$ cat config.mk
export PLATFORM = ihp-sg13g2
export DESIGN_NAME = pipe_hazard_ctrl
export DESIGN_NICKNAME = d
export VERILOG_FILES = /design/src/rtl/pipe_hazard_ctrl.sv
export SDC_FILE = /design/constraint.sdc
export NUM_CORES = 1
export LEC_CHECK = 0
export ABC_AREA = 1
export BUFFER_PORTS_ARGS = -buffer_cell sg13g2_buf_2
export CORE_AREA = 24 24 87 90
export CTS_CLUSTER_SIZE = 6
export DETAILED_ROUTE_END_ITERATION = 8
export DIE_AREA = 0 0 111 114
export SKIP_CTS_REPAIR_TIMING = 1
export SYNTH_ARGS = -nofsm -noshare
export SYNTH_HDL_FRONTEND = slang
export SYNTH_SLANG_ARGS = --single-unit
$ cat constraint.sdc
create_clock -name clk -period 2.6 [get_ports clk]
set_input_delay 0.39 -clock clk [delete_from_list [all_inputs] [get_ports clk]]
set_output_delay 0.39 -clock clk [all_outputs]
set_load 0.02 [all_outputs]
$ cat src/rtl/pipe_hazard_ctrl.sv
// Pipeline hazard/sequencing controller: load-use stalls, taken-branch squashes, multi-cycle MDU occupancy.
// Outputs are combinational from state and inputs. Optional stall counter under PIPE_HAZARD_PERF_EN.
module pipe_hazard_ctrl #(
  parameter int MDU_LAT = 32,
  parameter int REGW    = 5
) (
  input  logic            clk,
  input  logic            rst_n,
  input  logic [REGW-1:0] id_rs,
  input  logic [REGW-1:0] id_rt,
  input  logic            id_uses_rt,
  input  logic            ex_mem_read,
  input  logic [REGW-1:0] ex_rd,
  input  logic            ex_branch_taken,
  input  logic            ex_mdu_start,
  output logic            pc_en,
  output logic            if_id_en,
  output logic            id_ex_en,
  output logic            ex_mem_en,
  output logic            mem_wb_en,
  output logic            if_id_flush,
  output logic            id_ex_flush,
  output logic            ex_mem_flush,
  output logic            mdu_busy,
  output logic [15:0]     stall_cnt
);

  typedef enum logic {RUN = 1'b0, MDU_WAIT = 1'b1} state_e;

  // Start cycle and release cycle bracket the MDU_WAIT countdown.
  localparam logic [7:0] CNT_INIT = 8'(MDU_LAT - 2);

  state_e     state_q;
  logic [7:0] cnt_q;
  logic       load_use;
  logic       mdu_stall;

  assign load_use = ex_mem_read && (ex_rd != '0) &&
                    ((ex_rd == id_rs) || (id_uses_rt && (ex_rd == id_rt)));

  assign mdu_stall = ((state_q == MDU_WAIT) && (cnt_q != 8'd0)) ||
                     ((state_q == RUN) && !ex_branch_taken && ex_mdu_start);

  assign mdu_busy = (state_q == MDU_WAIT);

  always_comb begin
    pc_en        = 1'b1;
    if_id_en     = 1'b1;
    id_ex_en     = 1'b1;
    ex_mem_en    = 1'b1;
    mem_wb_en    = 1'b1;
    if_id_flush  = 1'b0;
    id_ex_flush  = 1'b0;
    ex_mem_flush = 1'b0;
    if (!rst_n) begin
      pc_en        = 1'b0;
      if_id_en     = 1'b0;
      id_ex_en     = 1'b0;
      ex_mem_en    = 1'b0;
      mem_wb_en    = 1'b0;
      if_id_flush  = 1'b1;
      id_ex_flush  = 1'b1;
      ex_mem_flush = 1'b1;
    end else if (mdu_stall) begin
      // Freeze the front end; a bubble enters MEM while older work drains.
      pc_en        = 1'b0;
      if_id_en     = 1'b0;
      id_ex_en     = 1'b0;
      ex_mem_flush = 1'b1;
    end else if (state_q == RUN) begin
      if (ex_branch_taken) begin
        if_id_flush = 1'b1;
        id_ex_flush = 1'b1;
      end else if (load_use) begin
        pc_en       = 1'b0;
        if_id_en    = 1'b0;
        id_ex_flush = 1'b1;
      end
    end
  end

  always_ff @(posedge clk or negedge rst_n) begin
    if (!rst_n) begin
      state_q <= RUN;
      cnt_q   <= 8'd0;
    end else begin
      case (state_q)
        RUN: begin
          if (!ex_branch_taken && ex_mdu_start) begin
            state_q <= MDU_WAIT;
            cnt_q   <= CNT_INIT;
          end
        end
        MDU_WAIT: begin
          if (cnt_q != 8'd0) cnt_q   <= cnt_q - 8'd1;
          else               state_q <= RUN;
        end
        default: state_q <= RUN;
      endcase
    end
  end

`ifdef PIPE_HAZARD_PERF_EN
  logic [15:0] stall_cnt_q;

  always_ff @(posedge clk or negedge rst_n) begin
    if (!rst_n) begin
      stall_cnt_q <= 16'd0;
    end else if (!pc_en && (stall_cnt_q != 16'hFFFF)) begin
      stall_cnt_q <= stall_cnt_q + 16'd1;
    end
  end

  assign stall_cnt = stall_cnt_q;
`else
  assign stall_cnt = 16'd0;
`endif

endmodule

==> impl_metrics.yaml, run 1 <==
sta:
  final-hold-violation-count: 0
  grt_setup_unrepaired: "false"
  drv_fanout: 0
  worst_pin_slew_ns: 0.183
  drv_slew: 0
  fin_tns_setup_ns: 0
  slew_headroom: 0.927
  skew_ns: 0.00389
  finalCritPeriodShare: 0.623
  fin_crit_ns: 1.62
  fmax_mhz: 618
  setup_violations: 0
synthesis:
  synthesis.area_mm2: 0.00139
  synth_area_leaders: "dfrbpq_1 (32%), nand2_1 (12%), buf_1 (9.9%), nor2_1 (7.8%), a21oi_1 (7.2%)"
  ys_types: 19
  ys_seq_elements: 9
  synth_top_area_share: 0.318
  yosys.area.top_type: "dfrbpq_1"
  yosys_warnings: 1
  yosysSeqAreaShare: 0.318
  synthCells: 125
  syn_avg_cell_area_um2: 11.1
routing:
  drcViolationCount: 0
  viasPerCell: 4.75
  first_pass_iters: 4
  initialDrtViolationCount: 41
  ant_nets: 0
  wl_per_cell_um: 20.4
  drt-total-wl_mm: 3.17
  vias: 737
global_route:
  grtUsagemetal2: 0.0902
  grt_busiest_layer: "Metal2"
  antenna_found_initial: 0
  grtUsageTotal: 0.0354
  grt_pass1_wl_mm: 4.87
  grt_pass1_vias: 754
  grt_max_degree: 9
  grt_use_metal3: 0.0560
  use_metal4: 0
  grt_overflow: 0
clock_tree:
  cts_tree: "built"
  path_clk_slew_ns: 0.05
  cts_sinks: 9
  numCtsBuffers: 3
  htreeDepth: 1
  clock_latency_ns: 0.16
  cts.path.max_buffers: 2
  root_buffer: "buf_2"
setup_path:
  worstPathMaxFanout: 7
  worstSetupEndpoint: "if_id_en"
  critPathCaptureType: "output port"
  critPathLaunchType: "flip-flop"
  rrSetupSlack_ns: 1.59
  cp.required_ns: 2.21
  reg2reg_from: "cnt_q[0]"
  path_class: "flip-flop to output port"
  arrival_ns: 1.23
  startpoint: "cnt_q[0]"
  timing.rr.end: "cnt_q[6]"
  r2r_cells: 6
floorplanning:
  dieHeight_um: 114
  row_count: 16
  coreArea_mm2: 0.00380
  taps: 0
  start_util: 0.365
  ioPinCount: 46
  die_w_um: 111
  die-area_mm2: 0.0127
final_layout:
  drive_gt1_frac: 0.239
  nNetsFinal: 177
  syn_to_final_growth_pct: 18.6
  n_antenna_cell: 0
  final_cells: 155
  final.fill_count: 265
job:
  cap_violations: 0
run_status:
  outcome: "completed"
pwr:
  cellLeakagePower_nw: 137
  p_per_area_mw_per_mm2: 359
  ir_drop_v: 0.00345
placed_design:
  dpl.hpwl_mm: 2.83
  port_buffers: 29
  gp_congestion: 0.577
  dp_cells: 151
hold_path:
  hold_path_class: "flip-flop to flip-flop"
where the power goes:
group	switching, W	total, W	internal [W]
Combinational	0.000152	0.000240	0.0000879
Clock	0.0000312	0.0000555	0.0000241
Sequential	0.0000244	0.000296	0.000271
how the worst min path moves through the flow:
stage | end | cells past startpoint | start
floorplan | cnt_q[7] | 1 | cnt_q[7]
global placement | cnt_q[7] | 1 | cnt_q[7]
detailed placement | cnt_q[7] | 1 | cnt_q[7]
CTS | cnt_q[7] | 1 | cnt_q[7]
global route | cnt_q[7] | 1 | cnt_q[7]
finish | cnt_q[7] | 1 | cnt_q[7]
registers in the layout, summed over array words and instances (netlist names):
register,cells
mdu_busy,1
cnt_q,8
cell type report:
| cell class | count | area (µm²) | area share |
|---|---|---|---|
| multi-input combinational | 77 | 680 | 0.413 |
| sequential | 9 | 441 | 0.268 |
| timing repair buffer | 31 | 278 | 0.169 |
| tie | 16 | 116 | 0.0706 |
| inverter | 18 | 98.0 | 0.0595 |
| clock buffer | 3 | 27.2 | 0.0165 |
| clock inverter | 1 | 5.44 | 0.00331 |
synthesized netlist by cell type (all sizes together):
cell	instances
xnor2	4
o21ai	3
inv	18
xor2	2
dfrbpq	9
a21oi	11
nor2	16
nand2	25
nand4	1
nand2b	1
nand3	3
nor3	7
tielo	1
buf	20
nor2b	4
critical path, stage by stage (launching register included):
cell	delay, ns
dfrbpq_1	0.21
nor2_2	0.11
nand4_1	0.16
nor3_2	0.13
nand2_2	0.07
nand2_2	0.08
nand2_2	0.08
nor2_1	0.10
buf_2	0.13
stage by stage:
step / utilization / power (W) / worst slack, ns / hold slack (ns) / area (µm²)
floorplan: - / 0.000484 / 1.10 / 0.257 / 1500
global placement: 0.424 / 0.000530 / 1.11 / 0.267 / 1610
detailed placement: 0.424 / 0.000539 / 1.11 / 0.271 / 1610
CTS: 0.433 / 0.000595 / 0.962 / 0.285 / 1650
global route: 0.433 / 0.000637 / 0.838 / 0.303 / 1650
finish: 0.433 / 0.000591 / 0.981 / 0.282 / 1650
layer usage:
layer / part of all wire / vias to the layer above / routed length [µm]
Metal2: 0.53 / 314 / 1680
Metal4: 0.010 / 0 / 33
Metal5: 0 / - / 0
Metal1: - / 417 / -
Metal3: 0.46 / 6 / 1460
kinds of logic (layout without fill, tap and decap cells):
| logic type | Yosys count | count (layout) | share of synthesized area |
|---|---|---|---|
| flip-flops | 9 | 9 | 0.318 |
| AND/OR/NAND/NOR | 57 | 57 | 0.336 |
| XOR/XNOR | 6 | 6 | 0.0627 |
| AO/OA/AOI/OAI | 14 | 14 | 0.0915 |
| other | 1 | 16 | 0.00523 |
| buffers and inverters | 38 | 53 | 0.187 |
cell usage in the layout (no fill, tap or decap):
| cell type | synthesis | layout |
|---|---|---|
| nand2_1 | 22 | 22 |
| nand2_2 | 3 | 3 |
| dfrbpq_1 | 9 | 9 |
| nand2b_1 | 1 | 1 |
| buf_1 | 19 | 2 |
| nor2_1 | 15 | 15 |
| nor3_1 | 6 | 6 |
| nand4_1 | 1 | 1 |
| nor2b_1 | 4 | 4 |
| nor2_2 | 1 | 1 |
| a21oi_1 | 11 | 11 |
| nand3_1 | 3 | 3 |
| tielo | 1 | 16 |
| xor2_1 | 2 | 2 |
| o21ai_1 | 3 | 3 |
| inv_1 | 18 | 19 |
| xnor2_1 | 4 | 4 |
| nor3_2 | 1 | 1 |
| buf_2 | 0 | 32 |
No activity file was read; power rests on OpenSTA's default activity.
==> inputs of run 2 (changes only) <==
Clock period 2.6 ns to 1.5 ns, I/O delays scaled along.
==> run 2 against run 1 <==
Compared with the run above:
- design area up 1.5%
- flip-flop and latch count unchanged
- first-iteration DRC count rose by 39%
- combinational power grew 75%
- non-clock buffer count grew 3
- power increased by 74%
- largest cell class unchanged
- cell count grew 1.9%
- sequential share of layout area shrank 0.19 points
==> impl_metrics.yaml, run 2 (synthesized netlist as in run 1, its figures left out) <==
pwr:
  cellLeakagePower_nw: 136
  ir_drop_v: 0.00503
  p_per_area_mw_per_mm2: 616
  fin_total_pwr_w: 0.00103
sta:
  fmax_mhz: 705
  fin_crit_ns: 1.42
  skew_ns: 0.00386
  fin_tns_setup_ns: 0
  worst_pin_slew_ns: 0.181
  drv_slew: 0
  slew_headroom: 0.928
  final-hold-violation-count: 0
  finalCritPeriodShare: 0.946
  drv_fanout: 0
  setup_violations: 0
setup_path:
  cp.required_ns: 1.27
  cp_cell_sequence: "nor2_2 > nand4_1 > nor3_2 > nand2_2 > nand2_2 > nand2_2 > nor2_1 > buf_2"
  timing.critical_path.mode_cell: "nand2_2"
  critPathMaxStageDelay_ns: 0.20
  path_class: "flip-flop to output port"
  arrival_ns: 1.19
  critPathLaunchType: "flip-flop"
  worstPathMaxFanout: 7
  critPathCaptureType: "output port"
  critPathSlowestCell: "dfrbpq_2"
final_layout:
  largest-register: "cnt_q"
  nNetsFinal: 180
  syn_to_final_growth_pct: 20.4
  final_common_cell: "buf_2"
  n_antenna_cell: 0
  largest_reg_flops: 8
  seq_area_um2: 445
  multiInputGateArea_um2: 680
  final_cells: 158
  final_cell_mix: "buf_2 (32), nand2_1 (22), inv_1 (19), tielo (16), nor2_1 (15)"
  drive_gt1_frac: 0.247
  final.fill_count: 267
floorplanning:
  start_util: 0.365
  die_w_um: 111
  taps: 0
  row_count: 16
  ioPinCount: 46
  coreArea_mm2: 0.00380
  dieHeight_um: 114
  die-area_mm2: 0.0127
placed_design:
  dp_cells: 151
  port_buffers: 29
  gp_congestion: 0.565
  dpl.hpwl_mm: 2.80
global_route:
  grt_overflow: 0
  grt_pass1_wl_mm: 4.90
  grt_max_degree: 9
  antenna_found_initial: 0
  grt_pass1_vias: 783
  grtUsageTotal: 0.0354
routing:
  viasPerCell: 4.64
  drt-total-wl_mm: 3.12
  initialDrtViolationCount: 57
  wl_per_cell_um: 19.8
  vias: 733
  first_pass_iters: 4
  ant_nets: 0
  drcViolationCount: 0
run_status:
  outcome: "completed"
clock_tree:
  cts.path.max_buffers: 2
  cts_tree: "built"
  root_buffer: "buf_2"
  cts_sinks: 9
  numCtsBuffers: 3
  htreeDepth: 1
  path_clk_slew_ns: 0.05
  clock_latency_ns: 0.15
hold_path:
  hold_path_class: "flip-flop to flip-flop"
job:
  cap_violations: 0
## run 2: path summary, 6_finish.rpt
check,from,cells after the start,slack [ns],end
min in group asynchronous,rst_n,1,0.29,cnt_q[2]
worst max-delay path,cnt_q[1],8,0.08,if_id_en
worst max register to register,cnt_q[1],7,0.45,cnt_q[6]
max in group asynchronous,rst_n,2,0.96,cnt_q[5]
worst min register to register,cnt_q[7],1,0.28,cnt_q[7]
worst min-delay path,cnt_q[7],1,0.28,cnt_q[7]
## run 2: per-layer routing
metal / GRT usage / wire [µm] / vias up
Metal5: 0 / 0 / -
Metal4: 0 / 13 / 0
Metal3: 0.0560 / 1440 / 4
Metal2: 0.0902 / 1670 / 307
Metal1: - / - / 422
## run 2: report_power, final
part	total (W)	switching, W	internal [W]
registers	0.000520	0.0000439	0.000476
clock network	0.0000901	0.0000483	0.0000416
logic	0.000420	0.000261	0.000158
## run 2: cell type report
class                   count  share of cell area
repair buffers             34               0.179
multi-input cells          77               0.407
clock inverters             1             0.00326
flip-flops and latches      9               0.266
inverters                  18              0.0586
tie cells                  16              0.0695
clock buffers               3              0.0163
## run 2: per-stage QoR
stage	worst slack [ns]	hold WS (ns)	instance area, µm²	utilization
after global routing	-0.0186	0.282	1670	0.439
final	0.0814	0.278	1670	0.439
after floorplan	0.161	0.257	1500	-
after CTS	0.0758	0.283	1650	0.433
after detailed placement	0.264	0.267	1610	0.424
after global placement	0.307	0.267	1610	0.424
## run 2: critical path, delay by kind of cell, from the launching register on
kind | cells | cell delay [ns]
DFF | 1 | 0.20
and+or+nand+nor | 7 | 0.73
buffers and inverters | 1 | 0.12
==> inputs of run 3 (changes only) <==
==> constraint.sdc (replaced) <==
create_clock -name clk -period 1.8 [get_ports clk]
set_input_delay 0.27 -clock clk [delete_from_list [all_inputs] [get_ports clk]]
set_output_delay 0.27 -clock clk [all_outputs]
set_load 0.005 [all_outputs]
==> run 3 against run 2 <==
Compared with the run above:
- clock skew up 0.0027 ns
- non-clock buffer count fell by 3
- first-iteration DRC count down 49%
- setup slack improved by 0.27 ns
- combinational power decreased by 26%
- die area unchanged
- worst hold slack better by 0.0025 ns
- utilization fell by 0.67 points
- sequential share of layout area is 0.19 points higher
- sequential power shrank 17%
- clock power down 12%
- routed wire length up 1.8%
==> impl_metrics.yaml, run 3 (synthesized netlist as in run 1, its figures left out) <==
routing:
  wl_metal4_um: 30
  initialDrtViolationCount: 29
  viasPerCell: 4.75
  first_pass_iters: 4
  dr_wl_metal3_mm: 1.47
  drcViolationCount: 0
  wl_metal2_mm: 1.68
  ant_nets: 0
  vias: 736
  drt-total-wl_mm: 3.18
  wl_per_cell_um: 20.5
placed_design:
  place_area_mm2: 0.00161
  port_buffers: 29
  gp_congestion: 0.570
  dpl.hpwl_mm: 2.88
clock_tree:
  clock_latency_ns: 0.16
  cts_tree: "built"
  root_buffer: "buf_2"
  cts.path.max_buffers: 2
  numCtsBuffers: 3
  htreeDepth: 1
  cts_sinks: 9
  path_clk_slew_ns: 0.05
sta:
  grt_setup_unrepaired: "false"
  setup_violations: 0
  fin_crit_ns: 1.45
  drv_slew: 0
  slew_headroom: 0.926
  final-hold-violation-count: 0
  finalCritPeriodShare: 0.807
  fmax_mhz: 688
  fin_tns_setup_ns: 0
  worst_pin_slew_ns: 0.187
  skew_ns: 0.00654
  drv_fanout: 0
setup_path:
  arrival_ns: 1.18
  path_class: "flip-flop to output port"
  critPathMaxStageDelay_ns: 0.22
  worstPathMaxFanout: 7
  critPathLaunchType: "flip-flop"
  cp_cell_sequence: "nor2_2 > nand4_1 > nor3_2 > nand2_2 > nand2_2 > nand2_2 > nor2_1 > buf_2"
  timing.critical_path.mode_cell: "nand2_2"
  critPathCaptureType: "output port"
  cp.required_ns: 1.53
  critPathSlowestCell: "dfrbpq_1"
floorplanning:
  ioPinCount: 46
  taps: 0
  dieHeight_um: 114
  coreArea_mm2: 0.00380
  row_count: 16
  die-area_mm2: 0.0127
  die_w_um: 111
  start_util: 0.365
job:
  cap_violations: 0
pwr:
  p_int_w: 0.000553
  pwr-share-seq: 0.525
  p_sw_frac: 0.323
  p_per_area_mw_per_mm2: 496
  clkPwrFrac: 0.097
  combPwrFrac: 0.378
  ir_drop_v: 0.00282
  cellLeakagePower_nw: 139
  p_sw_w: 0.000264
final_layout:
  nNetsFinal: 177
  drive_gt1_frac: 0.239
  post-route-cell-area_mm2: 0.00165
  n_antenna_cell: 0
  final_cell_mix: "buf_2 (32), nand2_1 (22), inv_1 (19), tielo (16), nor2_1 (15)"
  syn_to_final_growth_pct: 18.6
  final_common_cell: "buf_2"
  fin_util: 0.433
  largest-register: "cnt_q"
  largest_reg_flops: 8
run_status:
  outcome: "completed"
global_route:
  grt_max_degree: 9
  grt_pass1_vias: 811
  grt_overflow: 0
  grtUsageTotal: 0.0362
  grt_pass1_wl_mm: 4.97
  antenna_found_initial: 0
hold_path:
  hold_path_class: "flip-flop to flip-flop"
## run 3: cell types whose count changed in the layout (fill, tap and decap cells not counted), sizes merged
cell,before,now
buf,37,34
## run 3: per-stage QoR
stage	worst slack, ns	hold slack (ns)	power, W	cells
after CTS	0.329	0.284	0.000823	155
after detailed placement	0.517	0.268	0.000747	151
after global routing	0.198	0.309	0.000887	155
final	0.347	0.281	0.000817	155
after global placement	0.541	0.267	0.000734	151
after floorplan	0.637	0.257	0.000666	140
## run 3: final timing paths
kind                            startpoint        to  slack (ns)  cells past startpoint
min in group asynchronous            rst_n  cnt_q[3]        0.33                      1
worst min register to register    cnt_q[7]  cnt_q[7]        0.28                      1
worst min-delay path              cnt_q[7]  cnt_q[7]        0.28                      1
max in group asynchronous            rst_n  cnt_q[0]        1.20                      2
worst max-delay path              cnt_q[0]     pc_en        0.35                      8
worst max register to register    cnt_q[0]  cnt_q[6]        0.80                      7
## run 3: critical path: cells and delay by family, from the launching register on
family / cells / cell delay, ns
DFF: 1 / 0.22
and+or+nand+nor: 7 / 0.70
buffers and inverters: 1 / 0.10
## run 3: power by group through the flow
stage               Sequential, W   Clock, W  Combinational [W]
floorplan                0.000426          0           0.000240
global placement         0.000430          0           0.000304
detailed placement       0.000435          0           0.000312
CTS                      0.000430  0.0000799           0.000313
global route             0.000437  0.0000882           0.000362
finish                   0.000429  0.0000790           0.000309
## run 3: area by class of cell
| class | instances | area (µm²) |
|---|---|---|
| multi-input cells | 77 | 680 |
| repair buffers | 31 | 278 |
| fillers | 255 | 2160 |
| tie cells | 16 | 116 |
| clock buffers | 3 | 27.2 |
| inverters | 18 | 98.0 |
| flip-flops and latches | 9 | 441 |
| clock inverters | 1 | 5.44 |
## run 3: routing by layer
layer	global-route usage	vias up	share of wire
Metal4	0	0	0.0094
Metal3	0.0585	7	0.46
Metal5	0	-	0
Metal2	0.0902	313	0.53
Metal1	-	416	-
